`config.mk`:
```
export PLATFORM = asap7
export DESIGN_NAME = mem_arbiter_flat
export DESIGN_NICKNAME = d
export VERILOG_FILES = /design/src/rtl/mem_arbiter_if.sv /design/src/rtl/mem_arbiter.sv /design/src/flat_wrapper.sv
export SDC_FILE = /design/constraint.sdc
export NUM_CORES = 1
export LEC_CHECK = 0
export BUFFER_PORTS_ARGS = -buffer_cell BUFx2_ASAP7_75t_R
export CAP_MARGIN = 30
export CORE_UTILIZATION = 31
export CORNER = TC
export CTS_CLUSTER_SIZE = 10
export DETAILED_ROUTE_END_ITERATION = 8
export PLACE_DENSITY = 0.83
export REMOVE_ABC_BUFFERS = 1
export SKIP_LAST_GASP = 1
export SYNTH_ARGS = -nofsm -noshare
export SYNTH_HDL_FRONTEND = slang
export SYNTH_SLANG_ARGS = --single-unit
```
`constraint.sdc`:
```
# times in ps, capacitances in fF
create_clock -name clk -period 235 [get_ports clk]
set_input_delay 11.75 -clock clk [delete_from_list [all_inputs] [get_ports clk]]
set_output_delay 11.75 -clock clk [all_outputs]
set_load 2 [all_outputs]
```
`src/rtl/mem_arbiter_if.sv`:
```
// Bus bundle between two requesters (A: CPU, B: loader/DMA), the arbiter
// and a single-port synchronous memory.
//   a_*/b_*   : request (req, wren, wmask, addr, wdata) and response
//               (gnt, rvalid, rdata, err) per requester port
//   mem_*     : memory strobe, byte enables, write data, word address,
//               and read data (valid one cycle after the address)
// Modports:
//   slave  - arbiter view (takes requests, drives grants/responses/memory)
//   master - requester/memory view (the opposite directions)
interface mem_arbiter_if #(
  parameter int unsigned AW = 13
);
  logic          a_req;
  logic          a_wren;
  logic [3:0]    a_wmask;
  logic [31:0]   a_addr;
  logic [31:0]   a_wdata;
  logic          a_gnt;
  logic          a_rvalid;
  logic [31:0]   a_rdata;
  logic          a_err;

  logic          b_req;
  logic          b_wren;
  logic [3:0]    b_wmask;
  logic [31:0]   b_addr;
  logic [31:0]   b_wdata;
  logic          b_gnt;
  logic          b_rvalid;
  logic [31:0]   b_rdata;
  logic          b_err;

  logic          mem_wren;
  logic [3:0]    mem_wmask;
  logic [31:0]   mem_wdata;
  logic [AW-1:0] mem_addr;
  logic [31:0]   mem_rdata;

  modport slave (
    input  a_req, a_wren, a_wmask, a_addr, a_wdata,
    output a_gnt, a_rvalid, a_rdata, a_err,
    input  b_req, b_wren, b_wmask, b_addr, b_wdata,
    output b_gnt, b_rvalid, b_rdata, b_err,
    output mem_wren, mem_wmask, mem_wdata, mem_addr,
    input  mem_rdata
  );

  modport master (
    output a_req, a_wren, a_wmask, a_addr, a_wdata,
    input  a_gnt, a_rvalid, a_rdata, a_err,
    output b_req, b_wren, b_wmask, b_addr, b_wdata,
    input  b_gnt, b_rvalid, b_rdata, b_err,
    input  mem_wren, mem_wmask, mem_wdata, mem_addr,
    output mem_rdata
  );
endinterface

```
`src/rtl/mem_arbiter.sv`:
```
// Two-port round-robin arbiter in front of a single-port synchronous memory.
// Ports:
//   clk   - rising-edge clock
//   rstn  - asynchronous active-low reset
//   bus   - mem_arbiter_if.slave: requester ports A/B and the memory side
// Parameters:
//   AW    - memory word-address width (window = 4*2^AW bytes)
//   BASE  - byte base address of the memory window
// Behaviour: at most one grant per cycle, combinational from the requests
// and a 1-bit priority state; every grant yields exactly one rvalid pulse on
// the granted port one cycle later. Out-of-window accesses are granted but
// never write memory and respond with err=1, rdata=0.
module mem_arbiter #(
  parameter int unsigned AW   = 13,
  parameter logic [31:0] BASE = 32'h0000_0000
) (
  input logic          clk,
  input logic          rstn,
  mem_arbiter_if.slave bus
);

  typedef enum logic {
    PRI_A = 1'b0,
    PRI_B = 1'b1
  } pri_e;

  typedef enum logic {
    PORT_A = 1'b0,
    PORT_B = 1'b1
  } port_e;

  pri_e        pri_q, pri_d;
  logic        rsp_valid_q;
  port_e       rsp_port_q;
  logic        rsp_err_q;
  logic        rsp_wr_q;

  logic        gnt_a, gnt_b, any_gnt;
  logic        sel_wren;
  logic [3:0]  sel_wmask;
  logic [31:0] sel_addr;
  logic [31:0] sel_wdata;
  logic        in_win;
  logic [31:0] rsp_data;
  logic        unused_addr_lsb;

  // Grants are held off while reset is asserted so no access can be
  // accepted (or reach memory) during reset.
  always_comb begin
    gnt_a = 1'b0;
    gnt_b = 1'b0;
    if (rstn) begin
      if (bus.a_req && bus.b_req) begin
        gnt_a = (pri_q == PRI_A);
        gnt_b = (pri_q == PRI_B);
      end else begin
        gnt_a = bus.a_req;
        gnt_b = bus.b_req;
      end
    end
    any_gnt = gnt_a | gnt_b;

    // The port just served loses priority; idle cycles keep the state.
    pri_d = pri_q;
    if (gnt_a) begin
      pri_d = PRI_B;
    end else if (gnt_b) begin
      pri_d = PRI_A;
    end
  end

  always_comb begin
    if (gnt_b) begin
      sel_wren  = bus.b_wren;
      sel_wmask = bus.b_wmask;
      sel_addr  = bus.b_addr;
      sel_wdata = bus.b_wdata;
    end else begin
      sel_wren  = bus.a_wren;
      sel_wmask = bus.a_wmask;
      sel_addr  = bus.a_addr;
      sel_wdata = bus.a_wdata;
    end
    in_win = (sel_addr[31:AW+2] == BASE[31:AW+2]);
  end

  // Byte offset within a word plays no part in word addressing.
  assign unused_addr_lsb = ^sel_addr[1:0];

  assign bus.a_gnt     = gnt_a;
  assign bus.b_gnt     = gnt_b;
  assign bus.mem_wren  = any_gnt & sel_wren & in_win;
  assign bus.mem_wmask = any_gnt ? sel_wmask : '0;
  assign bus.mem_addr  = sel_addr[AW+1:2];
  assign bus.mem_wdata = sel_wdata;

  // Response context is captured at grant so requesters may change their
  // request signals as soon as they see gnt.
  always_ff @(posedge clk or negedge rstn) begin
    if (!rstn) begin
      pri_q       <= PRI_A;
      rsp_valid_q <= 1'b0;
      rsp_port_q  <= PORT_A;
      rsp_err_q   <= 1'b0;
      rsp_wr_q    <= 1'b0;
    end else begin
      pri_q       <= pri_d;
      rsp_valid_q <= any_gnt;
      if (any_gnt) begin
        rsp_port_q <= gnt_b ? PORT_B : PORT_A;
        rsp_err_q  <= ~in_win;
        rsp_wr_q   <= sel_wren;
      end
    end
  end

  // Only an in-window read returns memory data; writes and errors read 0.
  assign rsp_data = (rsp_valid_q && !rsp_err_q && !rsp_wr_q) ? bus.mem_rdata : '0;

  assign bus.a_rvalid = rsp_valid_q & (rsp_port_q == PORT_A);
  assign bus.b_rvalid = rsp_valid_q & (rsp_port_q == PORT_B);
  assign bus.a_err    = bus.a_rvalid & rsp_err_q;
  assign bus.b_err    = bus.b_rvalid & rsp_err_q;
  assign bus.a_rdata  = bus.a_rvalid ? rsp_data : '0;
  assign bus.b_rdata  = bus.b_rvalid ? rsp_data : '0;

endmodule

```
`src/flat_wrapper.sv`:
```
// flat-port wrapper written by rule: the top's interface ports become plain ports
module mem_arbiter_flat 
#(
  parameter int unsigned AW   = 13,
  parameter logic [31:0] BASE = 32'h0000_0000
)
  (clk, rstn, bus_a_req, bus_a_wren, bus_a_wmask, bus_a_addr, bus_a_wdata, bus_a_gnt, bus_a_rvalid, bus_a_rdata, bus_a_err, bus_b_req, bus_b_wren, bus_b_wmask, bus_b_addr, bus_b_wdata, bus_b_gnt, bus_b_rvalid, bus_b_rdata, bus_b_err, bus_mem_wren, bus_mem_wmask, bus_mem_wdata, bus_mem_addr, bus_mem_rdata);
  mem_arbiter_if #(.AW(AW)) bus_i ();
  input logic clk;
  input logic rstn;
  input wire logic [$bits(bus_i.a_req)-1:0] bus_a_req;
  input wire logic [$bits(bus_i.a_wren)-1:0] bus_a_wren;
  input wire logic [$bits(bus_i.a_wmask)-1:0] bus_a_wmask;
  input wire logic [$bits(bus_i.a_addr)-1:0] bus_a_addr;
  input wire logic [$bits(bus_i.a_wdata)-1:0] bus_a_wdata;
  output wire logic [$bits(bus_i.a_gnt)-1:0] bus_a_gnt;
  output wire logic [$bits(bus_i.a_rvalid)-1:0] bus_a_rvalid;
  output wire logic [$bits(bus_i.a_rdata)-1:0] bus_a_rdata;
  output wire logic [$bits(bus_i.a_err)-1:0] bus_a_err;
  input wire logic [$bits(bus_i.b_req)-1:0] bus_b_req;
  input wire logic [$bits(bus_i.b_wren)-1:0] bus_b_wren;
  input wire logic [$bits(bus_i.b_wmask)-1:0] bus_b_wmask;
  input wire logic [$bits(bus_i.b_addr)-1:0] bus_b_addr;
  input wire logic [$bits(bus_i.b_wdata)-1:0] bus_b_wdata;
  output wire logic [$bits(bus_i.b_gnt)-1:0] bus_b_gnt;
  output wire logic [$bits(bus_i.b_rvalid)-1:0] bus_b_rvalid;
  output wire logic [$bits(bus_i.b_rdata)-1:0] bus_b_rdata;
  output wire logic [$bits(bus_i.b_err)-1:0] bus_b_err;
  output wire logic [$bits(bus_i.mem_wren)-1:0] bus_mem_wren;
  output wire logic [$bits(bus_i.mem_wmask)-1:0] bus_mem_wmask;
  output wire logic [$bits(bus_i.mem_wdata)-1:0] bus_mem_wdata;
  output wire logic [$bits(bus_i.mem_addr)-1:0] bus_mem_addr;
  input wire logic [$bits(bus_i.mem_rdata)-1:0] bus_mem_rdata;
  assign bus_i.a_req = bus_a_req;
  assign bus_i.a_wren = bus_a_wren;
  assign bus_i.a_wmask = bus_a_wmask;
  assign bus_i.a_addr = bus_a_addr;
  assign bus_i.a_wdata = bus_a_wdata;
  assign bus_a_gnt = bus_i.a_gnt;
  assign bus_a_rvalid = bus_i.a_rvalid;
  assign bus_a_rdata = bus_i.a_rdata;
  assign bus_a_err = bus_i.a_err;
  assign bus_i.b_req = bus_b_req;
  assign bus_i.b_wren = bus_b_wren;
  assign bus_i.b_wmask = bus_b_wmask;
  assign bus_i.b_addr = bus_b_addr;
  assign bus_i.b_wdata = bus_b_wdata;
  assign bus_b_gnt = bus_i.b_gnt;
  assign bus_b_rvalid = bus_i.b_rvalid;
  assign bus_b_rdata = bus_i.b_rdata;
  assign bus_b_err = bus_i.b_err;
  assign bus_mem_wren = bus_i.mem_wren;
  assign bus_mem_wmask = bus_i.mem_wmask;
  assign bus_mem_wdata = bus_i.mem_wdata;
  assign bus_mem_addr = bus_i.mem_addr;
  assign bus_i.mem_rdata = bus_mem_rdata;
  mem_arbiter #(.AW(AW), .BASE(BASE)) u_core (.clk(clk), .rstn(rstn), .bus(bus_i));
endmodule
```
==> results of run 1 <==
[routing by layer]
metal  track usage  routed length, um  vias to the layer above
M1               -                  -                     1364
M5          0.0675                125                        2
M4          0.0995                283                      122
M2           0.215                433                     1810
M7               0                  0                        -
M6               0                  0                        2
M3           0.259                667                      421
[placed cells by master (no fill, tap or decap)]
cell type	n
BUFx12f	11
AOI21x1	1
BUFx6f	74
BUFx2	221
OR5x1	2
INVx1	6
DFFASRHQNx1	5
OA31x2	1
OA33x2	1
BUFx4f	2
OA21x2	5
AND2x2	45
TIEHIx1	5
NAND2x1	5
BUFx3	12
AND3x4	2
OAI21x1	2
AO21x2	44
OR2x2	1
BUFx10	1
AND3x1	2
AND2x4	76
OR2x6	1
NOR2x2	1
AO21x1	3
OR4x1	6
INVx8	1
OR3x1	3
[where the power goes]
part           internal, uW  switching (uW)
combinational           119            80.5
sequential             25.1            2.83
clock                  17.1            12.0
total                   161            95.3
[registers in the layout, indices dropped and copies added (netlist names)]
signal              cells
u_core.pri_q            1
u_core.rsp_err_q        1
u_core.rsp_port_q       1
u_core.rsp_valid_q      1
u_core.rsp_wr_q         1
[worst register-to-register path, stage delays in order, from the launching register on]
cell and delay (ps):
DFFASRHQNx1 63, AND2x2 30, OR2x6 31, INVx8 14, BUFx6f 23, AND2x2 22, OA31x2 26
[stage by stage]
stage	area (sq um)	setup WS (ps)	TNS (ps)	power, uW
3_5_place_dp	45.8	-2.48	-15.2	197
6_report	59.1	-37.0	-3442	257
3_3_place_gp	45.8	-0.577	-1.70	195
4_1_cts	52.6	-28.7	-2068	237
5_1_grt	59.1	-38.5	-3658	264
2_1_floorplan	21.6	-70.1	-4207	106
[area by class of cell]
| class | instances | area (sq um) | share of cell area |
|---|---|---|---|
| clock buffers | 4 | 0.292 | 0.00493 |
| repair buffers | 317 | 31.0 | 0.524 |
| multi-input cells | 201 | 23.5 | 0.398 |
| tie cells | 5 | 0.219 | 0.00370 |
| flip-flops and latches | 5 | 1.90 | 0.0321 |
| inverters | 7 | 0.408 | 0.00690 |
| well taps | 62 | 1.81 | 0.0306 |
[repair_timing]
item | in CTS | in global routing
setup buffers | 5 | 9
setup endpoints to repair | 115 | 114
hold endpoints to repair | 5 | 0
hold buffers | 1 | 0
gates cloned | 4 | 3
gates resized for setup | 147 | 139
pin swaps | 20 | 29
[final timing paths]
kind                                          to  slack, ps  depth (start not counted)
worst max-delay path             bus_b_rdata[20]        -37                          7
worst max register to register   u_core.rsp_wr_q          8                          6
worst min-delay path                u_core.pri_q          1                          3
worst min register to register   u_core.rsp_wr_q         90                          2
max in group asynchronous       u_core.rsp_err_q        215                          3
min in group clk                    u_core.pri_q         14                          3
[kinds of logic (layout without fill, tap and decap cells)]
group	count (synthesis)	in the layout	share of synthesized area
simple gates	144	144	0.566
compound gates	57	57	0.257
flops	5	5	0.0815
buf+inv	24	328	0.0940
other cells	1	5	0.00188
==> metrics.txt, run 1 <==
run status finished with violations; failing checks negative setup slack; diode count 0; Max Fanout on Critical Path 8; drt first pass iters 4; layout cell share with drive strength beyond 1 0.926; largest net degree at the start of global routing 42; CTS tree built; worst skew pair latency 37 ps; Max Cap Viol 0; most numerous cell in the Yosys netlist AND2x2; deepest clock path buffer count 2; Startpoint Class register; syn avg cell area 0.101 sq um; GRT overflow 0; top post-synthesis cells by area AND2x2 (43%), AO21x2 (19%), DFFASRHQNx1 (8.2%); Synth Flop Type DFFASRHQNx1; Pwr Density 4340 nW/um^2; vias in the first global route 3612; die width 10.7 um; Critical path origin u_core.rsp_port_q; leading area contributor after synthesis AND2x2; chip height 10.7 um; Die ar. 114 sq um; Post-Synthesis Cells 231; setup ws final -37.0 ps; Final period util 1.16; Final Core Density 0.823; clock sinks 5; Max-slew headroom 0.846; Final HPWL DP 1.00 mm; worst-path cell chain BUFx3, NOR2x2, AND3x4, BUFx6f, BUFx12f, AND2x4, BUFx6f; Post-Place Cells 579; IO Port Bufs 289; Max VDD drop 1.20 mV; Setup Crit Path Kind reg -> out; Setup crit end kind output pin; CP delay by family, top buffers and inverters; total CTS buffers 3; Rows 31; Fmax 3680 MHz; required time worst endpoint 223 ps; Synth async-reset ratio 1.00; Layout fillers 298; Cell variety after synth 24; most frequent CP cell BUFx6f; skew final 2.34 ps; Hold Path Class in -> async; DRT Wirelength 1.51 mm; Commonest cells post-synth AND2x2 (114), AO21x2 (44), BUFx2 (10); worst r2r src u_core.pri_q; RSZ-0062 raised after global routing true; Root Buffer BUFx2; Layout area overhead 154%; Pleak 0.0887 uW; CORE AREA 71.9 sq um; antenna-violating nets left 0; sequential share of the synthesized area 0.0815; Placer Congestion 0.644; Non-Filler Instances 601; setup violators final 114; GRT Util Overall 0.130; min Tclk post-route 272 ps; yosys warns 1; DRT iter0 DRCs 37; Wirelength per Cell 2.51 um; Yosys top cell area share 0.429; DRC Markers 0; Least-Margin Pin Slew 49.3 ps; Critical Path AT 260 ps; max-slew violation count 0; initial core utilization 0.324; first-pass GRT wire length 1.83 mm; Fin Hold WS 1.34 ps; vias per cell 6.19; clock-pin slew on the worst setup and hold paths 15 ps; routed via count 3721; H-Tree Depth 1; CP bufs+invs 4; Top Ports 294; Yosys reg bits 5; Fin. Hold Viols 0; Post-Syn Area 23.3 sq um; CP max-delay cell DFFASRHQNx1; CP peak stage delay 66 ps; # nets final 714
Power figures use the tool's default switching activity.
==> run 2: changes to the inputs <==
CORE_MARGIN = 2   (was unset)
==> run 2 against run 1 <==
Compared with the run above:
- the flow still finishes with violations (negative setup slack)
- worst hold slack improved by 0.37 ps
- register-to-register slack hardly changed
- via count is 4.4% higher
- first-iteration DRC count rose by 19%
- final area up 5.3%
- die area is 41% higher
- count of clock-buffer cells in the layout did not move
- worst setup slack improved by 0.33 ps
- global-route usage shrank 1.8 points
- combinational power up 13%
- flip-flop and latch count is the same
- largest power group unchanged
==> metrics.txt, run 2 (synthesized netlist as in run 1, its figures left out) <==
run status finished with violations; failing checks negative setup slack; required time worst endpoint 223 ps (about the same); M4 WL 459 um (+62%); skew final 1.45 ps (-0.897 ps); first-pass GRT wire length 2.25 mm (+23%); CTS tree built; largest net degree at the start of global routing 18 (-57%); min Tclk post-route 272 ps (-0.329 ps); Wirelength per Cell 3.15 um (+25%); CP peak stage delay 61 ps (-4 ps); power after layout 283 uW (+10%); most common cell after layout, fill and taps aside BUFx2; most frequent cells in the layout BUFx2 (197), BUFx6f (93), AND2x4 (87), AO21x2 (44), AND2x2 (34); GRT Util Overall 0.112 (-0.0179); Rows 31 (unchanged); DR WL M3 713 um (+6.9%); layout cell share with drive strength beyond 1 0.928 (+0.00252); Startpoint Class register; Pleak 0.0948 uW (+6.9%); setup violators final 114 (unchanged); clock sinks 5 (unchanged); Pwr Density 4540 nW/um^2 (+4.6%); Hold Path Class in -> async; Max-slew headroom 0.837 (-0.00936); deepest clock path buffer count 2 (unchanged); Die ar. 160 sq um (+41%); Fin. Hold Viols 0 (unchanged); drt first pass iters 4 (unchanged); diode count 0 (unchanged); Max Cap Viol 0 (unchanged); routed via count 3885 (+4.4%); Layout area overhead 168%; DRT iter0 DRCs 44 (+19%); Max VDD drop 1.78 mV (+49%); Critical path origin u_core.pri_q; most frequent CP cell AND2x2; cell area after layout 62.2 sq um (+5.3%); Setup crit end kind output pin; Setup WS pre-CTS -5.94 ps (-3.45 ps); max-slew violation count 0 (unchanged); worst skew pair latency 36 ps (about the same); vias in the first global route 3643 (+0.86%); Setup Crit Path Kind reg -> out; antenna-violating nets left 0 (unchanged); GRT overflow 0 (unchanged); Final HPWL DP 1.37 mm (+37%); IO Port Bufs 289 (unchanged); CP max-delay cell DFFASRHQNx1; worst r2r src u_core.pri_q; DRC Markers 0 (unchanged); Least-Margin Pin Slew 52.3 ps (+2.99 ps); M2 WL 586 um (+35%); Final Core Density 0.866 (+0.0432); die width 12.7 um (+19%); DRT Wirelength 1.91 mm (+26%); total CTS buffers 3 (unchanged); Critical Path AT 260 ps (about the same); Max Fanout on Critical Path 10 (+2); clock-pin slew on the worst setup and hold paths 13 ps (-2 ps); H-Tree Depth 1 (unchanged); initial core utilization 0.324 (unchanged); setup ws final -36.7 ps (+0.329 ps); chip height 12.7 um (+19%); Top Ports 294 (unchanged); vias per cell 6.41 (+3.5%); RSZ-0062 raised after global routing true; Placer Congestion 0.628 (-2.5%); Root Buffer BUFx2; Fmax 3680 MHz (+0.12%); dpl cell area 46.1 sq um (+0.64%); CORE AREA 71.9 sq um (unchanged); # nets final 719 (+0.70%); Final period util 1.16 (-0.00140); worst-path cell chain AND2x2, OR2x6, INVx8, BUFx12f, AND2x2, AO21x2, BUFx2
run 2: changes by cell type in the layout (fill, tap and decap cells not counted):
cell     previous run  this run
BUFx6f             74        93
INVx2               0         1
AND2x4             76        87
AND2x2             45        34
BUFx4f              2         1
BUFx3              12        19
BUFx12f            11        15
BUFx10              1         0
INVx1               6         5
BUFx2             221       197
INVx4               0         1
run 2: metrics by stage:
step	setup TNS (ps)	std cells	hold WS (ps)
2_1_floorplan	-4207	218	-9.41
3_3_place_gp	-63.6	583	24.9
3_5_place_dp	-93.4	583	25.2
4_1_cts	-2286	600	0.605
5_1_grt	-3573	606	1.48
6_report	-2968	606	1.72
run 2: cell type report:
type                    count  area [sq um]
flip-flops and latches      5          1.90
tie cells                   5         0.219
multi-input cells         201          24.2
repair inverters            1        0.0875
clock buffers               4         0.292
well taps                  62          1.81
fillers                   252          9.62
repair buffers            321          33.3
inverters                   7         0.423
run 2: report_power, final:
group	switching (uW)	total [uW]	leakage (uW)	internal, uW
Clock	10.8	27.8	0.000273	17.0
Combinational	89.2	227	0.0936	138
Sequential	2.57	27.7	0.000922	25.2
Total	103	283	0.0948	180
run 2: critical path: cells and delay by family, from the launching register on:
family / cells / cell delay, ps
buffers and inverters: 3 / 59
AOI/OAI and AO/OA: 1 / 16
and+or+nand+nor: 3 / 83
DFF: 1 / 61
run 2: worst paths after layout:
path / endpoint / slack [ps] / cells past startpoint
min in group clk: u_core.pri_q / 14 / 3
worst max-delay path: bus_mem_wdata[24] / -37 / 7
worst min register to register: u_core.rsp_wr_q / 90 / 2
worst min-delay path: u_core.pri_q / 2 / 3
worst max register to register: u_core.rsp_wr_q / 8 / 6
max in group asynchronous: u_core.rsp_err_q / 216 / 3
run 2: repair_timing:
item | CTS | global route
setup buffers | 6 | 6
hold buffers | 1 | 0
pin swaps | 12 | 60
hold endpoints to repair | 5 | 0
resized for setup | 124 | 201
setup endpoints to repair | 116 | 115
cloned | 6 | 2
run 2: routing by layer:
metal  vias up  track usage  part of all wire
M2        1936        0.180              0.31
M6           0            0                 0
M5           2       0.0575             0.078
M1        1374            -                 -
M4         124        0.153              0.24
M7           -            0                 0
M3         449        0.176              0.37
==> run 3: changes to the inputs <==
CORE_UTILIZATION = 32   (was 31)
CTS_BUF_LIST = BUFx4_ASAP7_75t_R   (was unset)
PLACE_DENSITY = 0.85   (was 0.83)
==> run 3 against run 2 <==
Compared with the run above:
- the run still ends with negative setup slack unresolved
- register-to-register slack about the same
- clock power increased by 53%
- via count decreased by 2.9%
==> metrics.txt, run 3 (synthesized netlist as in run 1, its figures left out) <==
run status finished with violations; failing checks negative setup slack; CP max-delay cell DFFASRHQNx1; Fin. Hold Viols 0 (unchanged); CORE AREA 68.2 sq um (-5.1%); most frequent cells in the layout BUFx2 (192), BUFx6f (91), AND2x4 (76), AND2x2 (45), AO21x2 (44); routed via count 3771 (-2.9%); Final period util 1.18 (+0.0281); Startpoint Class register; die width 12.5 um (-1.1%); Wirelength per Cell 3.09 um (-2.0%); chip height 12.5 um (-1.1%); Setup Crit Path Kind reg -> out; deepest clock path buffer count 2 (unchanged); skew final 1.04 ps (-0.403 ps); drt first pass iters 3 (-1); initial core utilization 0.341 (+0.0172); DR WL M3 710 um (-0.42%); Critical Path AT 267 ps (+7 ps); Setup crit end kind output pin; worst skew pair latency 46 ps (+10 ps); footprint of the multi-input gates 23.5 sq um (-2.7%); Top Ports 294 (unchanged); Fmax 3590 MHz (-2.4%); CP delay by family, top simple AND/OR/NAND/NOR gates; Layout area overhead 164%; largest net degree at the start of global routing 53 (+35); # nets final 721 (+0.28%); Max Cap Viol 0 (unchanged); Least-Margin Pin Slew 52.0 ps (-0.306 ps); layout cell share with drive strength beyond 1 0.927 (-0.00157); CP peak stage delay 61 ps (about the same); cell area after layout 61.3 sq um (-1.5%); Pleak 0.0932 uW (-1.7%); Rows 30 (-3.2%); DRC Markers 0 (unchanged); first-pass GRT wire length 2.24 mm (-0.36%); Register Area 1.90 sq um (unchanged); setup violators final 116 (+1.8%); min Tclk post-route 278 ps (+6.61 ps); Placer Congestion 0.608 (-3.3%); clock-pin slew on the worst setup and hold paths 12 ps (about the same); CTS tree built; most common cell after layout, fill and taps aside BUFx2; dpl cell area 45.6 sq um (-1.0%); Final Core Density 0.898 (+0.0322); antenna-violating nets left 0 (unchanged); CP bufs+invs 3 (unchanged); IO Port Bufs 289 (unchanged); total CTS buffers 3 (unchanged); Max-slew headroom 0.838 (+0.000957); required time worst endpoint 223 ps (about the same); vias in the first global route 3705 (+1.7%); H-Tree Depth 1 (unchanged); M2 WL 538 um (-8.2%); Hold Path Class in -> reg; Layout fillers 234 (-7.1%); clock sinks 5 (unchanged); Final HPWL DP 1.36 mm (-0.80%); DR top layer M7; setup ws final -43.3 ps (-6.61 ps); worst-path cell chain AND2x2, OR2x6, BUFx6f, BUFx12f, AO21x2, BUFx2; DRT iter0 DRCs 46 (+4.5%); Pwr Density 4730 nW/um^2 (+4.2%); Root Buffer BUFx4; vias per cell 6.22 (-2.9%); M4 WL 468 um (+2.0%); GRT overflow 0 (unchanged); diode count 0 (unchanged); RSZ-0062 raised after global routing true; max-slew violation count 0 (unchanged); Die ar. 157 sq um (-2.2%); GRT Util Overall 0.119 (+0.00713); Max Fanout on Critical Path 6 (-4); DRT Wirelength 1.87 mm (-2.0%); Max VDD drop 2.19 mV (+23%)
==> run 3: cell types whose count changed in the layout (fill, tap and decap cells not counted), sizes merged <==
| cell | previous run | this run |
|---|---|---|
| BUF | 325 | 327 |
==> run 3: final timing paths <==
check | startpoint | endpoint | slack (ps) | cells after the start
max reg2reg | u_core.pri_q | u_core.rsp_wr_q | 8 | 5
min reg2reg | u_core.rsp_wr_q | u_core.rsp_wr_q | 89 | 2
min in group asynchronous | rstn | u_core.rsp_port_q | 8 | 4
max | u_core.pri_q | bus_mem_wdata[8] | -43 | 6
max in group asynchronous | rstn | u_core.rsp_wr_q | 209 | 4
min | bus_a_req | u_core.pri_q | 7 | 3
==> run 3: what timing repair did <==
| action | CTS | global route |
|---|---|---|
| setup buffers | 4 | 10 |
| hold endpoints to repair | 5 | 0 |
| endpoints found under the setup margin | 116 | 116 |
| hold buffers | 2 | 0 |
| cloned | 4 | 8 |
| pin swaps | 32 | 30 |
| gates resized for setup | 130 | 182 |
==> run 3: power by group <==
part	internal [uW]	switching, uW
registers	25.2	2.37
clock network	30.2	12.3
logic	134	86.0
==> run 3: routing by layer <==
metal | track usage | vias up
M4 | 0.156 | 97
M1 | - | 1378
M7 | 0 | -
M5 | 0.0645 | 2
M3 | 0.202 | 448
M6 | 0 | 2
M2 | 0.178 | 1844
==> run 3: layout make-up <==
cell class              count  share of cell area
repair buffers            323               0.537
multi-input cells         201               0.384
flip-flops and latches      5              0.0309
well taps                  60              0.0285
inverters                   7             0.00785
clock buffers               4             0.00666
tie cells                   5             0.00357
repair inverters            1             0.00190
==> run 3: stage by stage <==
step	instances	setup TNS [ps]	setup slack [ps]	power (uW)	hold WS, ps
6_report	606	-4428	-43.3	290	6.98
5_1_grt	606	-4829	-47.5	298	8.04
4_1_cts	591	-3141	-35.6	250	7.73
3_5_place_dp	577	-249	-8.19	198	25.9
3_3_place_gp	577	-155	-7.26	196	25.3
2_1_floorplan	218	-4207	-70.1	106	-9.41
==> run 3: tightest hold or removal path: stages <==
cell and delay, ps:
BUFx2 19, AND3x1 17, AO21x1 17
